[src/rtl/multicycle_ctrl.sv]
// Multi-cycle MIPS sequencer: FETCH/DECODE/EXEC/MEM/WB over one shared memory port.
// State is registered; strobes are combinational from state, and FETCH/MEM_RD/MEM_WR hold until mem_ack.
module multicycle_ctrl (
  input  logic       clk,
  input  logic       rst,
  input  logic [5:0] op,
  input  logic [5:0] funct,
  input  logic       zero,
  input  logic       mem_ack,
  output logic       mem_req,
  output logic       mem_we,
  output logic       i_or_d,
  output logic       ir_we,
  output logic       pc_we,
  output logic [1:0] pc_src,
  output logic       reg_we,
  output logic       reg_dst,
  output logic       mem_to_reg,
  output logic       alu_src_a,
  output logic [1:0] alu_src_b,
  output logic [5:0] op_alu,
  output logic       retire,
  output logic       illegal,
  output logic [3:0] state
);

  localparam logic [5:0] OP_R    = 6'b000000;
  localparam logic [5:0] OP_J    = 6'b000010;
  localparam logic [5:0] OP_BEQ  = 6'b000100;
  localparam logic [5:0] OP_ADDI = 6'b001000;
  localparam logic [5:0] OP_LW   = 6'b100011;
  localparam logic [5:0] OP_SW   = 6'b101011;
  localparam logic [5:0] FN_ADD  = 6'b100000;

  localparam logic [1:0] SRC_B_RT    = 2'b00;
  localparam logic [1:0] SRC_B_FOUR  = 2'b01;
  localparam logic [1:0] SRC_B_IMM   = 2'b10;
  localparam logic [1:0] SRC_B_IMMSH = 2'b11;

  localparam logic [1:0] PC_ALU    = 2'b00;
  localparam logic [1:0] PC_ALUOUT = 2'b01;
  localparam logic [1:0] PC_JUMP   = 2'b10;

  localparam logic [5:0] ALU_SUM  = 6'd0;
  localparam logic [5:0] ALU_ADDI = 6'd1;
  localparam logic [5:0] ALU_LW   = 6'd2;
  localparam logic [5:0] ALU_SW   = 6'd3;
  localparam logic [5:0] ALU_BEQ  = 6'd4;

  typedef enum logic [3:0] {
    IDLE     = 4'd0,
    FETCH    = 4'd1,
    DECODE   = 4'd2,
    EXEC_R   = 4'd3,
    WB_R     = 4'd4,
    EXEC_I   = 4'd5,
    WB_I     = 4'd6,
    MEM_ADDR = 4'd7,
    MEM_RD   = 4'd8,
    WB_MEM   = 4'd9,
    MEM_WR   = 4'd10,
    BRANCH   = 4'd11,
    JUMP     = 4'd12,
    TRAP     = 4'd13
  } state_t;

  state_t cur_state;
  state_t nxt_state;

  assign state = cur_state;

  always_ff @(posedge clk or posedge rst) begin
    if (rst) begin
      cur_state <= IDLE;
    end else begin
      cur_state <= nxt_state;
    end
  end

  always_comb begin
    nxt_state  = cur_state;
    mem_req    = 1'b0;
    mem_we     = 1'b0;
    i_or_d     = 1'b0;
    ir_we      = 1'b0;
    pc_we      = 1'b0;
    pc_src     = PC_ALU;
    reg_we     = 1'b0;
    reg_dst    = 1'b0;
    mem_to_reg = 1'b0;
    alu_src_a  = 1'b0;
    alu_src_b  = SRC_B_RT;
    op_alu     = ALU_SUM;
    retire     = 1'b0;
    illegal    = 1'b0;

    unique case (cur_state)
      IDLE: begin
        nxt_state = FETCH;
      end

      FETCH: begin
        // PC+4 is computed every wait cycle but only committed on the ack edge
        mem_req   = 1'b1;
        alu_src_b = SRC_B_FOUR;
        if (mem_ack) begin
          ir_we     = 1'b1;
          pc_we     = 1'b1;
          nxt_state = DECODE;
        end
      end

      DECODE: begin
        alu_src_b = SRC_B_IMMSH;
        unique case (op)
          OP_R:        nxt_state = (funct == FN_ADD) ? EXEC_R : TRAP;
          OP_ADDI:     nxt_state = EXEC_I;
          OP_LW, OP_SW: nxt_state = MEM_ADDR;
          OP_BEQ:      nxt_state = BRANCH;
          OP_J:        nxt_state = JUMP;
          default:     nxt_state = TRAP;
        endcase
      end

      EXEC_R: begin
        alu_src_a = 1'b1;
        alu_src_b = SRC_B_RT;
        nxt_state = WB_R;
      end

      WB_R: begin
        reg_we    = 1'b1;
        reg_dst   = 1'b1;
        retire    = 1'b1;
        nxt_state = FETCH;
      end

      EXEC_I: begin
        alu_src_a = 1'b1;
        alu_src_b = SRC_B_IMM;
        op_alu    = ALU_ADDI;
        nxt_state = WB_I;
      end

      WB_I: begin
        reg_we    = 1'b1;
        retire    = 1'b1;
        nxt_state = FETCH;
      end

      MEM_ADDR: begin
        alu_src_a = 1'b1;
        alu_src_b = SRC_B_IMM;
        if (op == OP_LW) begin
          op_alu    = ALU_LW;
          nxt_state = MEM_RD;
        end else if (op == OP_SW) begin
          op_alu    = ALU_SW;
          nxt_state = MEM_WR;
        end else begin
          // op changed under us after DECODE; refuse to guess
          nxt_state = TRAP;
        end
      end

      MEM_RD: begin
        mem_req = 1'b1;
        i_or_d  = 1'b1;
        if (mem_ack) begin
          nxt_state = WB_MEM;
        end
      end

      WB_MEM: begin
        reg_we     = 1'b1;
        mem_to_reg = 1'b1;
        retire     = 1'b1;
        nxt_state  = FETCH;
      end

      MEM_WR: begin
        mem_req = 1'b1;
        mem_we  = 1'b1;
        i_or_d  = 1'b1;
        if (mem_ack) begin
          retire    = 1'b1;
          nxt_state = FETCH;
        end
      end

      BRANCH: begin
        alu_src_a = 1'b1;
        alu_src_b = SRC_B_RT;
        op_alu    = ALU_BEQ;
        pc_src    = PC_ALUOUT;
        pc_we     = zero;
        retire    = 1'b1;
        nxt_state = FETCH;
      end

      JUMP: begin
        pc_src    = PC_JUMP;
        pc_we     = 1'b1;
        retire    = 1'b1;
        nxt_state = FETCH;
      end

      TRAP: begin
        illegal   = 1'b1;
        nxt_state = TRAP;
      end

      default: begin
        nxt_state = IDLE;
      end
    endcase
  end

endmodule
[config.mk]
export PLATFORM = ihp-sg13g2
export DESIGN_NAME = multicycle_ctrl
export DESIGN_NICKNAME = d
export VERILOG_FILES = /design/src/rtl/multicycle_ctrl.sv
export SDC_FILE = /design/constraint.sdc
export NUM_CORES = 1
export LEC_CHECK = 0
export BUFFER_PORTS_ARGS = -buffer_cell sg13g2_buf_4
export CORE_AREA = 18 18 81 84
export CTS_BUF_LIST = sg13g2_buf_8
export DETAILED_ROUTE_END_ITERATION = 12
export DIE_AREA = 0 0 99 102
export HOLD_SLACK_MARGIN = 0.15
export REMOVE_ABC_BUFFERS = 1
export SYNTH_ARGS = -nofsm -noshare
export SYNTH_HDL_FRONTEND = slang
export SYNTH_SLANG_ARGS = --single-unit
[constraint.sdc]
create_clock -name clk -period 2.4 [get_ports clk]
set_input_delay 0.36 -clock clk [delete_from_list [all_inputs] [get_ports clk]]
set_output_delay 0.36 -clock clk [all_outputs]
set_load 0.05 [all_outputs]
# == Word level (Yosys, flattened, before mapping) ==
# Index checks and enable logic that the tools add are counted.
# totals
input_bits,16
ff_bits,4
# classes
n_mux,25
reduce_logical,11
eq_ne,22
# op_table
cell,n
$pmux 4 s9,1
$eq 4x4->1 const B,6
$pmux 4 s5,1
$eq 6x6->1 const B,3
$eq 4x3->1 const B,4
$mux 4,4
$mux 1,10
$pmux 3 s3,1
$eq 4x2->1 const B,2
$eq 6x2->1 const B,1
$eq 6x3->1 const B,1
$eq 6x4->1 const B,1
$logic_not 6->1,1
$mux 3,2
$ne 2x2->1 const B,3
$pmux 2 s3,1
$reduce_or 2->1,3
$reduce_or 3->1,2
$reduce_or 6->1,1
$reduce_or 5->1,1
$eq 4x1->1 const B,1
$logic_not 4->1,1
$mux 2,2
$pmux 2 s2,1
4 further kinds,4

# == Longest topological paths before layout ==
# Gate-level depths: netlist of the first run.
# depth
depth_word,4
mapped_depth,6
ltp_nobuf,5

# == Worst setup path after synthesis of the first run ==
# No wires, ideal clock.
# synth_path
path_type,flip-flop to output port
from,"register cur_state[0], in the netlist state[0]"
to,output port pc_we
t_arrival_ns,1.339
slack_ns,0.701
required_time_ns,2.040
stages_incl_launch_ff,6
path_buffers,1
cell_sequence,dfrbpq_1 buf_2 nand2_1 nor2_1 and2_1 or3_1
# synth_via
elab_chain_cells,2
elab_cells_between_ends,4
cone_classes,eq/ne (3); mux (1)
# synth_lines
element,line_no,source
from (decl),67,state_t cur_state;
from (signal assigned),76,cur_state <= nxt_state;
$eq 4x4->1 or $eq 4x1->1 (tied branches),97,unique case (cur_state)
$pmux 1 s3 *,97,
to (decl),14,"output logic pc_we,"
# Mark *: on every way between the ends. The rest lies on a longest branch, timed or not.

# == Final worst setup path of the first run ==
# layout_path
from,"register cur_state[0], in the netlist state[0]"
to,output port i_or_d
# layout_via
elab_chain_cells,3
elab_cells_between_ends,4
cone_classes,eq/ne (2); mux (1); reduce/logical (1)
# layout_lines
element,line_no,source
$eq 4x4->1,97,
$reduce_or 2->1 (no source line) *,-,
$mux 1 *,97,
to (decl),12,"output logic i_or_d,"
# Marks and branches as above.

==> impl_metrics.py, run 1 <==
metrics = {
    "timing": {
        "rsz0062_at_grt": "false",
        "fin_ws_ps": 878,
        "drv_fanout": 0,
        "tightest_slew_ps": 166,
        "finalCritPeriodShare_pct": 63.4,
        "min_period_ps": 1520,
        "fin_skew_ps": 0.680,
        "final_hold_viol_count": 0,
        "maxSlewViolCount": 0,
        "tns_ps": 0,
        "slew-limit-headroom_pct": 93.4,
        "clock.fmax_mhz": 657,
        "finalSetupViolations": 0,
        "timing.hold.ws_ps": 418,
    },
    "clocking": {
        "clk_latency_ps": 120,
        "cts_root_buf": "buf_8",
        "postCtsHoldBufs": 0,
        "clk_pin_slew_worst_paths_ps": 20,
        "cts_buffer_depth": 2,
        "clock-sinks": 4,
        "post-cts-setup-buffers": 0,
        "cts_buffers": 3,
        "cts_tree": "done",
        "cts_resized": 0,
        "htree_levels": 1,
    },
    "critical_path": {
        "critPathMaxFanout": 7,
        "reg2reg_depth": 7,
        "worst-setup-path-type": "register to primary output",
        "cp.arrival_ps": 1160,
        "required_ps": 2040,
        "crit_path_end_kind": "primary output",
        "r2r_slack_ps": 1190,
        "critPathLaunchType": "register",
    },
    "final_layout": {
        "final_cells": 142,
        "antennaDiodeCount": 0,
        "nFillCells": 265,
        "area.growth.synth_to_final_pct": 53.9,
        "largest_reg_flops": 4,
        "fin_nets": 160,
        "finish.utilization_pct": 42.4,
        "layout-drive-gt1-share_pct": 33.1,
        "final_common_cell": "buf_4",
        "final_cell_mix": "buf_4 (37), nor2_1 (15), nand2_1 (12)",
    },
    "floorplan": {
        "core_area_um2": 4010,
        "die_width_um": 99,
        "dieArea_um2": 10100,
        "ios": 41,
        "die_h_um": 102,
        "rows": 17,
        "num_tap_cells": 0,
        "start_util_pct": 27.6,
    },
    "global_routing": {
        "grt_pass1_wl_um": 5030,
        "first_global_vias": 798,
        "grt.total_usage_pct": 4.46,
        "grt-ovfl-total": 0,
        "grt_start_max_net_pins": 9,
        "antenna_found_initial": 0,
    },
    "logic_synthesis": {
        "synth_compound_area_share_pct": 20.0,
        "synth_area_leaders": "dfrbpq_1 (18%), nor2_1 (9.9%), nand2_1 (7.9%)",
        "syn-instance-count": 101,
        "ys_types": 32,
        "synth_area_um2": 1100,
        "ys_ff_latch": 4,
        "synthSimpleGateAreaFrac_pct": 46.5,
        "synth_mux_area_share_pct": 3.45,
        "yosys_warnings": 1,
        "ys.flop_type": "dfrbpq_1",
        "synth_top_area_share_pct": 17.7,
        "yosys.area_share.xor_xnor_pct": 1.31,
        "netlist.top_cell.by_area": "dfrbpq_1",
        "syn-mean-instance-area_um2": 10.9,
        "synth_seq_area_share_pct": 17.7,
        "synth_comb_area_leader": "simple AND/OR/NAND/NOR gates",
    },
    "detailed_routing": {
        "vias_per_cell": 5.68,
        "ant_nets": 0,
        "dr_total_vias": 806,
        "drt_iter0_drc": 72,
        "firstDrtPassIters": 4,
        "drc_errors": 0,
        "totalWireLength_um": 3120,
        "route.detailed.wl_per_inst_um": 22.0,
    },
    "placement": {
        "dp_cells": 139,
        "dp_hpwl_um": 2720,
        "pre_cts_ws_ps": 958,
        "gp_congestion": 0.501,
        "port_buffers": 37,
    },
    "status": {
        "status": "finished, final reports clean",
    },
    "flow_run": {
        "max-cap-violations": 0,
    },
    "worst_hold_path": {
        "worstHoldPathCells": 2,
        "hp-class": "register to register",
    },
    "power": {
        "ir_drop_mv": 2.65,
        "power_density_nw_per_um2": 577,
        "p_leak_nw": 156,
    },
}
## final cells by class
cell class	instances	area [um2]	area share, %
Tie cell	3	21.8	1.28
Inverter	5	29.0	1.71
Clock buffer	3	70.8	4.16
Multi-Input combinational cell	82	787	46.3
Sequential cell	4	196	11.5
Timing Repair Buffer	45	595	35.0
## metrics by stage
step / instance area [um2] / total power [mW]
2_1_floorplan: 1030 / 0.616
3_3_place_gp: 1630 / 0.868
3_5_place_dp: 1630 / 0.874
4_1_cts: 1700 / 0.992
5_1_grt: 1700 / 1.05
6_report: 1700 / 0.982
## critical path, stage by stage, from the launching register on
cell and delay (ps):
dfrbpq_1 190, buf_1 140, buf_1 140, nor2_1 160, inv_1 120, nor2_1 120
buf_4 160
## power by group
| part | switching (mW) | total (mW) | internal (mW) |
|---|---|---|---|
| clock network | 0.0231 | 0.115 | 0.0913 |
| registers | 0.0247 | 0.162 | 0.137 |
| logic | 0.447 | 0.705 | 0.259 |
| total | 0.495 | 0.982 | 0.487 |
## path summary, 6_finish.rpt
check	end	startpoint
worst min-delay path	state[0]	state[3]
worst max register to register	state[2]	state[0]
worst max-delay path	i_or_d	state[0]
worst min register to register	state[0]	state[3]
max in group asynchronous	state[1]	rst
min in group asynchronous	state[0]	rst
## metal layers
layer   GRT usage, %  routed length [um]  up-vias
Metal1             -                   -      425
Metal2          11.2                1610      355
Metal3          7.02                1400       26
Metal4             0                 112        0
Metal5             0                   0        -
## Yosys cell counts (all sizes together) (2+ instances only)
cell    instances
o21ai           6
nand3           4
nor2           16
inv             5
a21oi           7
nor4            2
a22oi           2
nand2          13
a221oi          3
a21o            3
mux2            2
nor2b           2
nor3            5
or2             5
and2            4
buf             9
dfrbpq          4
nand2b          4
## logic make-up after synthesis
family                    count (synthesis)
muxes                                     2
other                                     1
DFF                                       4
xor gates and xnor gates                  1
AOI/OAI and AO/OA                        21
buffers and inverters                    14
and+or+nand+nor                          58
(Power assumes the default switching activity.)
==> run 2, diff against run 1 <==
--- a/config.mk
+++ b/config.mk
@@ -5,6 +5,7 @@
 export SDC_FILE = /design/constraint.sdc
 export NUM_CORES = 1
 export LEC_CHECK = 0
+export ABC_AREA = 1
 export BUFFER_PORTS_ARGS = -buffer_cell sg13g2_buf_4
 export CORE_AREA = 18 18 81 84
 export CTS_BUF_LIST = sg13g2_buf_8
==> constraint.sdc (replaced) <==
create_clock -name clk -period 1.3 [get_ports clk]
set_input_delay 0.195 -clock clk [delete_from_list [all_inputs] [get_ports clk]]
set_output_delay 0.195 -clock clk [all_outputs]
set_load 0.05 [all_outputs]
==> run 2 against run 1 <==
Compared with the run above: critical path depth grew 1; critical endpoint is now pc_we; first-iteration DRC count decreased by 25%; count of clock-buffer cells in the layout unchanged; critical path type unchanged.
==> impl_metrics.py, run 2 <==
metrics = {
    "global_routing": {
        "grt_pass1_wl_um": 4710,
        "grt_start_max_net_pins": 8,
        "first_global_vias": 746,
        "grt.total_usage_pct": 4.10,
        "antenna_found_initial": 0,
        "grt-ovfl-total": 0,
    },
    "detailed_routing": {
        "totalWireLength_um": 2790,
        "ant_nets": 0,
        "drc_errors": 0,
        "vias_per_cell": 4.89,
        "dr_total_vias": 689,
        "firstDrtPassIters": 3,
        "route.detailed.wl_per_inst_um": 19.8,
        "drt_iter0_drc": 54,
    },
    "floorplan": {
        "ios": 41,
        "die_h_um": 102,
        "start_util_pct": 26.5,
        "die_width_um": 99,
        "dieArea_um2": 10100,
        "num_tap_cells": 0,
        "rows": 17,
        "core_area_um2": 4010,
    },
    "timing": {
        "drv_fanout": 0,
        "slew-limit-headroom_pct": 93.0,
        "fin_skew_ps": 0.448,
        "finalSetupViolations": 0,
        "maxSlewViolCount": 0,
        "tns_ps": 0,
        "min_period_ps": 1190,
        "timing.hold.ws_ps": 349,
        "final_hold_viol_count": 0,
        "clock.fmax_mhz": 839,
        "rsz0062_at_grt": "false",
        "finalCritPeriodShare_pct": 91.7,
        "tightest_slew_ps": 175,
    },
    "power": {
        "power_mw": 1.69,
        "ir_drop_mv": 3.95,
        "pwr-share-seq_pct": 18.7,
        "p_sw_share_pct": 50.7,
        "p_sw_mw": 0.855,
        "clkPwrFrac_pct": 12.5,
        "combPwrFrac_pct": 68.8,
        "intPower_mw": 0.831,
        "p_leak_nw": 159,
        "power_density_nw_per_um2": 1020,
    },
    "flow_run": {
        "max-cap-violations": 0,
    },
    "critical_path": {
        "reg2reg_depth": 6,
        "r2r-start": "state[0]",
        "required_ps": 1110,
        "worst_path_max_delay_cell": "dfrbpq_1",
        "crit_chain": "inv_2, nor2_2, inv_1, nor2_1, a21oi_1, nand2b_1, buf_4",
        "critPathMaxStageDelay_ps": 240,
        "cp.arrival_ps": 1000,
        "timing.rr.end": "state[0]",
        "critPathLaunchType": "register",
        "worst-setup-path-type": "register to primary output",
        "critPathMaxFanout": 5,
        "crit_path_end_kind": "primary output",
        "r2r_slack_ps": 390,
    },
    "clocking": {
        "post-cts-setup-buffers": 0,
        "cts_tree": "done",
        "cts_resized": 0,
        "cts_buffers": 3,
        "cts_buffer_depth": 2,
        "clock-sinks": 4,
        "htree_levels": 1,
        "postCtsHoldBufs": 0,
        "clk_latency_ps": 120,
        "clk_pin_slew_worst_paths_ps": 20,
        "cts_root_buf": "buf_8",
    },
    "logic_synthesis": {
        "synthTopCellsByCount": "nand2_1 (15), nor2_1 (13), inv_1 (10), nor2_2 (10), inv_2 (8)",
        "syn-mean-instance-area_um2": 10.3,
        "yosys_warnings": 1,
        "ys_ff_latch": 4,
        "synth_area_um2": 1060,
        "synth_most_common_cell": "nand2_1",
        "ys.flop_type": "dfrbpq_1",
        "synth_seq_area_share_pct": 18.5,
        "synth_top_area_share_pct": 18.5,
        "syn-instance-count": 103,
        "synth_area_leaders": "dfrbpq_1 (18%), nand2_1 (10%), nor2_2 (10%)",
        "netlist.top_cell.by_area": "dfrbpq_1",
        "ys_types": 23,
    },
    "status": {
        "status": "finished, final reports clean",
    },
    "final_layout": {
        "fin_nets": 159,
        "final_cell_mix": "buf_4 (37), nand2_1 (15), nor2_1 (13)",
        "antennaDiodeCount": 0,
        "layout-drive-gt1-share_pct": 51.8,
        "final_common_cell": "buf_4",
        "final_cells": 141,
        "area.growth.synth_to_final_pct": 55.9,
        "largest_reg_flops": 4,
    },
    "worst_hold_path": {
        "hp-class": "input port to asynchronous set/reset pin",
    },
    "placement": {
        "gp_congestion": 0.567,
        "dp_cells": 138,
        "port_buffers": 37,
        "dp_hpwl_um": 2520,
    },
}
==> run 2: cell types whose count changed in the layout (fill, tap and decap cells not counted), sizes merged, moves of 3 or more <==
cell    change
and2        -4
buf         -8
or2         -4
inv        +14
nor2        +7
o21ai       -3
nand2       +9
nand3       +3
a221oi      -3
==> run 2: per-layer routing <==
layer | GRT usage [%] | routed length (um) | vias to the layer above
Metal5 | 0 | 0 | -
Metal4 | 0 | 5 | 0
Metal3 | 5.91 | 1180 | 2
Metal2 | 11.0 | 1610 | 301
Metal1 | - | - | 386
==> run 2: cell families after synthesis <==
| family | Yosys count | synth area share [%] |
|---|---|---|
| buffers and inverters | 23 | 14.4 |
| flip-flops | 4 | 18.5 |
| other | 1 | 0.684 |
| AO/OA/AOI/OAI | 10 | 10.4 |
| AND/OR/NAND/NOR | 65 | 56.1 |
==> run 2: final cells by class <==
| cell class | count | area (um2) |
|---|---|---|
| fill | 267 | 2360 |
| multi-input combinational | 75 | 706 |
| timing repair buffer | 37 | 537 |
| sequential | 4 | 196 |
| inverter | 19 | 123 |
| clock buffer | 3 | 70.8 |
| tie | 3 | 21.8 |
==> run 2: worst max path at each step <==
| stage | slack (ps) | endpoint | depth (start not counted) | start |
|---|---|---|---|---|
| floorplan | -510 | pc_we | 6 | state[3] |
| global placement | 240 | pc_we | 7 | state[3] |
| detailed placement | 240 | pc_we | 7 | state[3] |
| CTS | 110 | pc_we | 7 | state[3] |
| global route | 9 | pc_we | 7 | state[3] |
| finish | 110 | pc_we | 7 | state[3] |
==> run 2: worst max-delay path, delay by kind of cell, from the launching register on <==
| kind | cells | cell delay, ps |
|---|---|---|
| AOI/OAI and AO/OA | 1 | 110 |
| and+or+nand+nor | 3 | 290 |
| buffers and inverters | 3 | 250 |
| DFF | 1 | 240 |
==> run 2: power groups by stage <==
stage / Sequential, mW / Clock, mW / Combinational, mW
6_report: 0.315 / 0.211 / 1.16
5_1_grt: 0.326 / 0.220 / 1.25
4_1_cts: 0.316 / 0.212 / 1.18
3_5_place_dp: 0.317 / 0 / 1.17
3_3_place_gp: 0.314 / 0 / 1.17
2_1_floorplan: 0.390 / 0 / 0.692
==> run 2: metrics by stage <==
stage / worst slack [ps] / cell area (um2) / util [%]
3_3_place_gp: 245 / 1580 / 39.5
3_5_place_dp: 235 / 1580 / 39.5
5_1_grt: 9.26 / 1650 / 41.3
2_1_floorplan: -513 / 1050 / -
4_1_cts: 109 / 1650 / 41.3
6_report: 108 / 1650 / 41.3
